### src/rtl/rv_core_pkg.sv
// Shared core constants: bubble word, reset PC and fetch FSM encodings.
package rv_core_pkg;

    localparam logic [31:0] NOP_INSTR_DEF = 32'h0000_0013;
    localparam logic [31:0] RESET_PC_DEF  = 32'h0000_0000;

    localparam logic [1:0] FS_BOOT = 2'd0;
    localparam logic [1:0] FS_RUN  = 2'd1;
    localparam logic [1:0] FS_HALT = 2'd2;

    function automatic logic [31:0] word_align(input logic [31:0] addr);
        return {addr[31:2], 2'b00};
    endfunction

endpackage

### src/rtl/fetch_stage_if_id_reg.sv
// Generic pipeline stage register: bubble beats load, hold otherwise.
module if_id_reg
    import rv_core_pkg::*;
#(
    parameter logic [31:0] NOP_INSTR = NOP_INSTR_DEF
) (
    input  logic        clk,
    input  logic        rst,
    input  logic        i_load,
    input  logic        i_bubble,
    input  logic [31:0] i_instr,
    input  logic [31:0] i_pc,
    input  logic [31:0] i_pc4,
    output logic [31:0] o_instr,
    output logic [31:0] o_pc,
    output logic [31:0] o_pc4,
    output logic        o_valid
);

    always_ff @(posedge clk or posedge rst) begin
        if (rst) begin
            o_instr <= NOP_INSTR;
            o_pc    <= 32'd0;
            o_pc4   <= 32'd0;
            o_valid <= 1'b0;
        end else if (i_bubble) begin
            o_instr <= NOP_INSTR;
            o_pc    <= 32'd0;
            o_pc4   <= 32'd0;
            o_valid <= 1'b0;
        end else if (i_load) begin
            o_instr <= i_instr;
            o_pc    <= i_pc;
            o_pc4   <= i_pc4;
            o_valid <= 1'b1;
        end
    end

endmodule

### src/rtl/fetch_stage.sv
// Instruction fetch: PC, next-PC selection, BOOT/RUN/HALT FSM and IF/ID register.
// Optional FETCH_PERF_CNT_EN adds fetch and bubble event counters.
module fetch_stage
    import rv_core_pkg::*;
#(
    parameter logic [31:0] RESET_PC  = RESET_PC_DEF,
    parameter logic [31:0] NOP_INSTR = NOP_INSTR_DEF
) (
    input  logic        clk,
    input  logic        rst,
    input  logic        stall_i,
    input  logic        flush_i,
    input  logic        redirect_i,
    input  logic [31:0] redirect_pc_i,
    input  logic        halt_i,
    input  logic [31:0] instr_i,
    output logic [31:0] pc_o,
    output logic [31:0] if_id_instr_o,
    output logic [31:0] if_id_pc_o,
    output logic [31:0] if_id_pc4_o,
    output logic        if_id_valid_o,
    output logic        misalign_o,
`ifdef FETCH_PERF_CNT_EN
    output logic [31:0] fetch_cnt_o,
    output logic [31:0] bubble_cnt_o,
`endif
    output logic        halted_o
);

    logic [31:0] r_pc;
    logic [1:0]  r_state;
    logic        r_misalign;

    logic [31:0] w_pc4;
    logic [31:0] w_pc_next;
    logic [1:0]  w_state_next;
    logic        w_load;
    logic        w_bubble;
    logic        w_misalign_next;

    assign w_pc4 = r_pc + 32'd4;

    always_comb begin
        w_pc_next       = r_pc;
        w_state_next    = r_state;
        w_load          = 1'b0;
        w_bubble        = 1'b0;
        w_misalign_next = 1'b0;
        case (r_state)
            FS_BOOT: begin
                w_state_next = FS_RUN;
                w_bubble     = 1'b1;
            end
            FS_RUN: begin
                if (redirect_i) begin
                    w_pc_next       = word_align(redirect_pc_i);
                    w_bubble        = 1'b1;
                    w_misalign_next = |redirect_pc_i[1:0];
                end else if (halt_i) begin
                    w_state_next = FS_HALT;
                    w_bubble     = 1'b1;
                end else if (flush_i) begin
                    w_bubble = 1'b1;
                    if (!stall_i) begin
                        w_pc_next = w_pc4;
                    end
                end else if (!stall_i) begin
                    w_load    = 1'b1;
                    w_pc_next = w_pc4;
                end
            end
            FS_HALT: begin
                w_bubble = 1'b1;
                if (redirect_i) begin
                    w_pc_next       = word_align(redirect_pc_i);
                    w_misalign_next = |redirect_pc_i[1:0];
                    w_state_next    = FS_RUN;
                end
            end
            default: begin
                w_state_next = FS_BOOT;
                w_bubble     = 1'b1;
            end
        endcase
    end

    always_ff @(posedge clk or posedge rst) begin
        if (rst) begin
            r_pc       <= RESET_PC;
            r_state    <= FS_BOOT;
            r_misalign <= 1'b0;
        end else begin
            r_pc       <= w_pc_next;
            r_state    <= w_state_next;
            r_misalign <= w_misalign_next;
        end
    end

    if_id_reg #(
        .NOP_INSTR (NOP_INSTR)
    ) u_if_id (
        .clk      (clk),
        .rst      (rst),
        .i_load   (w_load),
        .i_bubble (w_bubble),
        .i_instr  (instr_i),
        .i_pc     (r_pc),
        .i_pc4    (w_pc4),
        .o_instr  (if_id_instr_o),
        .o_pc     (if_id_pc_o),
        .o_pc4    (if_id_pc4_o),
        .o_valid  (if_id_valid_o)
    );

`ifdef FETCH_PERF_CNT_EN
    logic [31:0] r_fetch_cnt;
    logic [31:0] r_bubble_cnt;

    // Only bubbles inserted while running count; BOOT and HALT idle edges do not.
    always_ff @(posedge clk or posedge rst) begin
        if (rst) begin
            r_fetch_cnt  <= 32'd0;
            r_bubble_cnt <= 32'd0;
        end else begin
            if (w_load && !w_bubble) begin
                r_fetch_cnt <= r_fetch_cnt + 32'd1;
            end
            if (w_bubble && (r_state == FS_RUN)) begin
                r_bubble_cnt <= r_bubble_cnt + 32'd1;
            end
        end
    end

    assign fetch_cnt_o  = r_fetch_cnt;
    assign bubble_cnt_o = r_bubble_cnt;
`endif

    assign pc_o       = r_pc;
    assign misalign_o = r_misalign;
    assign halted_o   = (r_state == FS_HALT);

endmodule

### config.mk
export PLATFORM = ihp-sg13g2
export DESIGN_NAME = fetch_stage
export DESIGN_NICKNAME = d
export VERILOG_FILES = /design/src/rtl/rv_core_pkg.sv /design/src/rtl/fetch_stage_if_id_reg.sv /design/src/rtl/fetch_stage.sv
export SDC_FILE = /design/constraint.sdc
export NUM_CORES = 1
export LEC_CHECK = 0
export ABC_AREA = 1
export BUFFER_PORTS_ARGS = -buffer_cell sg13g2_buf_2
export CORE_MARGIN = 20
export CORE_UTILIZATION = 52
export DETAILED_ROUTE_END_ITERATION = 12
export GPL_TIMING_DRIVEN = 0
export PLACE_DENSITY = 0.87
export SETUP_SLACK_MARGIN = 0.3
export SLEW_MARGIN = 20
export SYNTH_ARGS = -nofsm -noshare
export SYNTH_HDL_FRONTEND = slang
export SYNTH_SLANG_ARGS = --single-unit
### constraint.sdc
create_clock -name clk -period 3.4 [get_ports clk]
set_input_delay 0.68 -clock clk [delete_from_list [all_inputs] [get_ports clk]]
set_output_delay 0.68 -clock clk [all_outputs]
set_load 0.02 [all_outputs]
==> results of run 1 <==
-- state kept, by name (all words and copies together) (netlist names) --
name             flops
r_state              2
misalign_o           1
u_if_id.o_instr     32
u_if_id.o_valid      1
u_if_id.o_pc4       30
u_if_id.o_pc        30
pc_o                30
-- how the worst max path moves through the flow --
stage / from / end / slack, ns
after floorplan: rst / misalign_o$_DFF_PP0_ / 0.36
after CTS: pc_o[2]$_DFFE_PP0P_ / pc_o[31]$_DFFE_PP0P_ / 0.31
after global routing: pc_o[2]$_DFFE_PP0P_ / pc_o[29]$_DFFE_PP0P_ / 0.33
after detailed placement: pc_o[2]$_DFFE_PP0P_ / u_if_id.o_pc4[31]$_DFFE_PP0P_ / 0.22
final: pc_o[3]$_DFFE_PP0P_ / pc_o[25]$_DFFE_PP0P_ / 0.53
after global placement: rst / u_if_id.o_pc4[19]$_DFFE_PP0P_ / -0.51
-- power groups by stage --
stage               clock, mW  sequential (mW)  combinational, mW
finish                   1.95             2.46               1.01
global route             2.03             2.47               1.11
global placement            0             2.47              0.923
detailed placement          0             2.46              0.986
CTS                      1.96             2.45               1.00
floorplan                   0             2.56              0.481
-- cell usage after synthesis --
master	instances	area share (%)
nor2b_1	8	0.71
nand2_2	2	0.21
nand2b_1	2	0.18
xor2_1	1	0.14
inv_2	1	0.071
buf_2	1	0.088
nor3_2	5	0.79
o21ai_1	136	12
tielo	1	0.071
xnor2_1	19	2.7
a21oi_1	32	2.8
nand3b_1	1	0.12
and2_1	3	0.26
nand4_1	5	0.53
nand2_1	118	8.3
dfrbpq_1	126	60
buf_1	35	2.5
inv_1	112	5.9
a22oi_1	9	0.95
nor2_1	14	0.99
nand3_1	4	0.35
a21o_1	3	0.37
-- layer usage --
| layer | routed length (um) | track usage [%] |
|---|---|---|
| Metal2 | 14600 | 28.7 |
| Metal3 | 12500 | 18.0 |
| Metal4 | 972 | 0.219 |
| Metal5 | 24 | 0 |
-- logic make-up after synthesis --
kind of cell | synth area share (%)
AOI/OAI and AO/OA | 16.1
DFF | 60.0
other | 0.0705
and+or+nand+nor | 12.5
buffers and inverters | 8.55
xor gates and xnor gates | 2.82
-- critical path: cells and delay by family (launching register included) --
kind / cells / cell delay [ns]
XOR/XNOR: 1 / 0.14
flip-flops: 1 / 0.27
AO/OA/AOI/OAI: 2 / 0.16
buffers and inverters: 4 / 0.44
AND/OR/NAND/NOR: 10 / 1.71
-- layout make-up --
type,count,area (um2)
timing repair buffer,255,2210
tie,6,43.5
clock inverter,2,10.9
sequential,126,6170
multi-input combinational,362,3230
clock buffer,49,1500
fill,819,5020
inverter,113,617
buffer,36,263
-- repair_timing --
item | in CTS | in global routing
resized for setup | 0 | 0
endpoints found under the hold margin | 0 | 0
setup buffers | 3 | 6
cloned | 0 | 0
setup endpoints to repair | 13 | 14
pin swaps | 3 | 3
==> impl_metrics.csv, run 1 <==
group,metric,value,unit
outcome,status,"finished with violations",
outcome,failed_checks,"max-fanout violations",
place,pre_cts_ws,0.222,ns
hold_path,hold_depth,2,
critical_path,start_kind,"flop",
critical_path,r2r_cells,17,
layout,fin_cells,949,
detailed_routing,drtIter0Drc,381,
grt,grt_max_degree,17,
detailed_routing,drc,0,
sta,period_share,84.3,%
critical_path,worstReg2RegStart,"pc_o[3]$_DFFE_PP0P_",
synth,syn_inst,638,
critical_path,max_stage_delay,0.27,ns
power_and_ir_drop,clock_power_share,35.9,%
critical_path,reg2reg_slack,0.53,ns
sta,whs,0.284,ns
place,dp_hpwl,21.5,mm
sta,setup_viol,0,
synth,yosys_warnings,1,
floorplanning,die_w,181,um
clock_network,clock_path_buffers,3,
grt,grt_use_total,11.4,%
layout,final_nets,1019,
critical_path,crit_fanout,5,
clock_network,clkLatencyLatePin,0.37,ns
sta,drv_fanout,1,
synth,ys_seq_area_share,60.0,%
layout,antenna_cells,0,
detailed_routing,ant_nets,0,
detailed_routing,first_pass_iters,5,
power_and_ir_drop,comb_power_share,18.7,%
place,io_buffers,194,
floorplanning,dieArea,32600,um2
grt,grt_pass1_wl,41.5,mm
synth,syn_area,10300,um2
critical_path,r2r-end,"pc_o[25]$_DFFE_PP0P_",
critical_path,cp_slowest_cell,"dfrbpq_1",
layout,area_growth,36.5,%
power_and_ir_drop,internal_power,4.06,mW
clock_network,htree_levels,5,
floorplanning,taps,0,
clock_network,cts_buffers,49,
layout,finalInstanceArea,14100,um2
synth,syn_area_per_cell,16.1,um2
synth,ys_ff_latch,126,
sta,max_freq,349,MHz
sta,fin_skew,0.00984,ns
clock_network,cts_tree,"built",
layout,final_common_cell,"buf_2",
job,drv_cap,0,
floorplanning,fp.coreArea,19100,um2
hold_path,hold-path-endpoint,"u_if_id.o_pc[8]$_DFFE_PP0P_",
grt,antenna_found_initial,0,
critical_path,cp_data_arrival_time,3.09,ns
grt,grt_overflow,0,
critical_path,crit_type,"flop to flop",
detailed_routing,wl_per_cell,29.6,um
clock_network,cts.sinks,126,
floorplanning,die_h,181,um
place,dpl.cell_count,889,
clock_network,clkTransAtPathRegs,0.02,ns
layout,drive_above_1_share,26.9,%
place,gp_congestion,0.595,
power_and_ir_drop,ir_drop,6280,uV
power_and_ir_drop,power.density,386,nW/um2
power_and_ir_drop,total_power,5.42,mW
sta,finalSetupTns,0,ns
floorplanning,start_util,54.0,%
place,placed_area,12500,um2
sta,relSlewSlack,89.6,%
hold_path,min_path_type,"flop to flop",
critical_path,cp_cell_sequence,"nand2_2 -> nor3_2 -> nand4_1 -> buf_2 -> nor3_2 -> nand4_1 -> nor3_2 -> nand4_1 -> buf_2 -> nor3_2 -> nand4_1 -> buf_1 -> nor2_1 -> xnor2_1 -> inv_1 -> a21o_1 -> o21ai_1",
sta,rsz0062_at_grt,"no",
clock_network,cts_root_buffer,"buf_8",
sta,setup_slack,0.534,ns
hold_path,min_from,"u_if_id.o_pc[8]$_DFFE_PP0P_",
power_and_ir_drop,static-leakage-power,430,nW
critical_path,cp-end-kind,"flop",
layout,final_cell_mix,"buf_2 (198), o21ai_1 (136), dfrbpq_1 (126), nand2_1 (118), inv_1 (114)",
sta,final_max_slew_viol_count,0,
detailed_routing,via_per_inst,5.76,
sta,worst_slew_pin_slew,0.261,ns
power_and_ir_drop,p_seq_share,45.4,%
synth,ys_types,22,
sta,post-route-min-period,2.87,ns
floorplanning,fp-row-count,36,
power_and_ir_drop,swShare,25.1,%
detailed_routing,wirelength,28.1,mm
clock_network,holdBufCountCts,0,
layout,fin_util,73.7,%
critical_path,crit_required,3.63,ns
floorplanning,io_pins,201,
grt,grt_pass1_vias,5585,
power_and_ir_drop,p_sw,1.36,mW
sta,hold_viol,0,
detailed_routing,vias,5468,
No activity file was read; power rests on OpenSTA's default activity.
==> run 2: changes to the inputs <==
- CORE_UTILIZATION: 52 -> 47
- PLACE_DENSITY: 0.87 -> 0.83
- clock period: 3.4 -> 2.5 ns (I/O delays scaled with it)
==> run 2 against run 1 <==
Net effect:
- the flow finishes with violations (max-fanout violations, negative setup slack)
- flip-flop and latch count unchanged
- clock-buffer cell count unchanged
- total power increased by 40%
- cell count increased by 7.9%
- first-iteration DRC count decreased by 8.7%
- combinational power increased by 57%
- fmax increased by 8.6%
- global-route usage decreased by 0.56 points
- die area increased by 8.2%
- critical path type unchanged
- critical endpoint is now pc_o[8]$_DFFE_PP0P_
==> impl_metrics.csv, run 2 (same netlist as run 1, synthesis figures left out) <==
group,metric,value,unit
outcome,status,"finished with violations",
outcome,failed_checks,"max-fanout violations, negative setup slack",
grt,grt_overflow,0,
floorplanning,start_util,48.6,%
critical_path,max_stage_delay,0.21,ns
clock_network,htree_levels,5,
critical_path,crit_required,2.74,ns
sta,worst_slew_pin_slew,0.256,ns
detailed_routing,drtIter0Drc,348,
clock_network,cts.sinks,126,
power_and_ir_drop,clock_power_share,35.2,%
critical_path,r2r_cells,31,
place,io_buffers,194,
clock_network,clock_path_buffers,3,
place,placed_area,12500,um2
job,drv_cap,0,
sta,setup_viol,12,
grt,antenna_found_initial,0,
detailed_routing,drc,0,
sta,max_freq,379,MHz
hold_path,min_path_type,"input pin to flop",
hold_path,hold-path-endpoint,"u_if_id.o_instr[1]$_DFFE_PP1P_",
critical_path,start_kind,"flop",
power_and_ir_drop,internal_power,5.65,mW
detailed_routing,ant_nets,0,
clock_network,cts_buffers,49,
sta,drv_fanout,1,
grt,grt_max_degree,17,
layout,final_nets,1094,
detailed_routing,wirelength,29.7,mm
layout,top_register,"u_if_id.o_instr",
layout,ff_latch_area,6180,um2
power_and_ir_drop,comb_power_share,20.9,%
critical_path,reg2reg_slack,-0.14,ns
power_and_ir_drop,power.density,513,nW/um2
power_and_ir_drop,static-leakage-power,517,nW
sta,period_share,106,%
critical_path,cp_slowest_cell,"dfrbpq_2",
hold_path,hold_depth,2,
floorplanning,io_pins,201,
floorplanning,dieArea,35300,um2
clock_network,cts_tree,"built",
sta,whs,0.282,ns
floorplanning,die_h,188,um
sta,final_max_slew_viol_count,0,
clock_network,clkLatencyLatePin,0.37,ns
sta,post-route-min-period,2.64,ns
sta,fin_skew,0.0158,ns
critical_path,cp-end-kind,"flop",
sta,rsz0062_at_grt,"yes",
critical_path,cp_data_arrival_time,2.88,ns
grt,grt_use_total,10.8,%
layout,n_fill_cell,983,
power_and_ir_drop,p_sw,1.96,mW
sta,relSlewSlack,89.8,%
layout,largest_register_ffs,32,
power_and_ir_drop,ir_drop,15800,uV
detailed_routing,first_pass_iters,5,
place,gp_congestion,0.573,
critical_path,crit_type,"flop to flop",
critical_path,worstReg2RegStart,"pc_o[4]$_DFFE_PP0P_",
critical_path,r2r-end,"pc_o[8]$_DFFE_PP0P_",
grt,grt_pass1_vias,5726,
layout,final_common_cell,"buf_2",
critical_path,crit_fanout,4,
hold_path,min_from,"instr_i[1]",
layout,multi_input_area,3310,um2
sta,hold_viol,0,
clock_network,clkTransAtPathRegs,0.03,ns
power_and_ir_drop,p_seq_share,44.0,%
layout,final_cell_mix,"buf_2 (228), o21ai_1 (136), buf_1 (133), dfrbpq_1 (122), inv_1 (111)",
sta,setup_slack,-0.141,ns
detailed_routing,via_per_inst,5.66,
floorplanning,fp.coreArea,21200,um2
place,dp_hpwl,21.4,mm
layout,drive_above_1_share,31.1,%
layout,antenna_cells,0,
detailed_routing,wl_per_cell,29.0,um
floorplanning,taps,0,
layout,area_growth,44.1,%
layout,finalInstanceArea,14800,um2
floorplanning,fp-row-count,38,
critical_path,cpMostUsedCell,"buf_2",
detailed_routing,vias,5795,
layout,fin_util,70.1,%
grt,grt_pass1_wl,43.0,mm
power_and_ir_drop,swShare,25.7,%
floorplanning,die_w,188,um
clock_network,cts_root_buffer,"buf_8",
==> run 2: changes by cell type in the layout (fill, tap and decap cells not counted), sizes merged <==
| cell | delta |
|---|---|
| buf | +75 |
==> run 2: final cells by class <==
| cell class | count | share of cell area, % |
|---|---|---|
| Clock inverter | 2 | 0.0734 |
| Tie cell | 6 | 0.294 |
| Clock buffer | 49 | 10.1 |
| Multi-Input combinational cell | 362 | 22.3 |
| Timing Repair Buffer | 330 | 19.5 |
| Inverter | 113 | 4.24 |
| Sequential cell | 126 | 41.7 |
| Buffer | 36 | 1.77 |
==> run 2: power by group through the flow <==
stage	Clock, mW	Combinational, mW	Sequential, mW
detailed placement	0	1.34	3.35
CTS	2.66	1.45	3.33
finish	2.68	1.59	3.34
global placement	0	1.27	3.35
global route	2.78	1.72	3.36
floorplan	0	0.655	3.47
==> run 2: stage by stage <==
stage | power (mW) | std cells | setup TNS [ns] | worst slack, ns
3_5_place_dp | 4.70 | 890 | -8.33 | -0.701
4_1_cts | 7.44 | 1005 | 0 | 0.141
2_1_floorplan | 4.13 | 643 | -0.00120 | -0.00120
5_1_grt | 7.86 | 1024 | -3.15 | -0.267
3_3_place_gp | 4.62 | 837 | -7.88 | -0.677
6_report | 7.61 | 1024 | -1.11 | -0.141
==> run 2: routing by layer <==
layer,global-route usage [%],wire [um],up-vias
Metal1,-,-,2901
Metal2,27.4,15100,2654
Metal3,17.0,12900,238
Metal4,0.277,1650,2
Metal5,0,5,-
==> run 2: repair_timing <==
| item | CTS | global route |
|---|---|---|
| setup endpoints to repair | 27 | 39 |
| hold buffers | 0 | 0 |
| endpoints found under the hold margin | 0 | 0 |
| resized for setup | 12 | 57 |
| setup buffers | 64 | 19 |
| pin swaps | 14 | 21 |
==> run 2: worst max path at each step <==
stage	endpoint	from	slack, ns
global route	pc_o[8]$_DFFE_PP0P_	pc_o[4]$_DFFE_PP0P_	-0.27
detailed placement	pc_o[31]$_DFFE_PP0P_	pc_o[2]$_DFFE_PP0P_	-0.70
CTS	pc_o[31]$_DFFE_PP0P_	pc_o[2]$_DFFE_PP0P_	0.14
global placement	u_if_id.o_pc4[31]$_DFFE_PP0P_	pc_o[2]$_DFFE_PP0P_	-0.68
finish	pc_o[8]$_DFFE_PP0P_	pc_o[4]$_DFFE_PP0P_	-0.14
floorplan	u_if_id.o_pc4[31]$_DFFE_PP0P_	pc_o[2]$_DFFE_PP0P_	-0.001
==> run 2: worst max-delay path, delay by kind of cell (launching register included) <==
family	cells	cell delay (ns)
XOR/XNOR	1	0.14
AO/OA/AOI/OAI	1	0.07
AND/OR/NAND/NOR	3	0.29
flip-flops	1	0.21
buffers and inverters	26	1.79
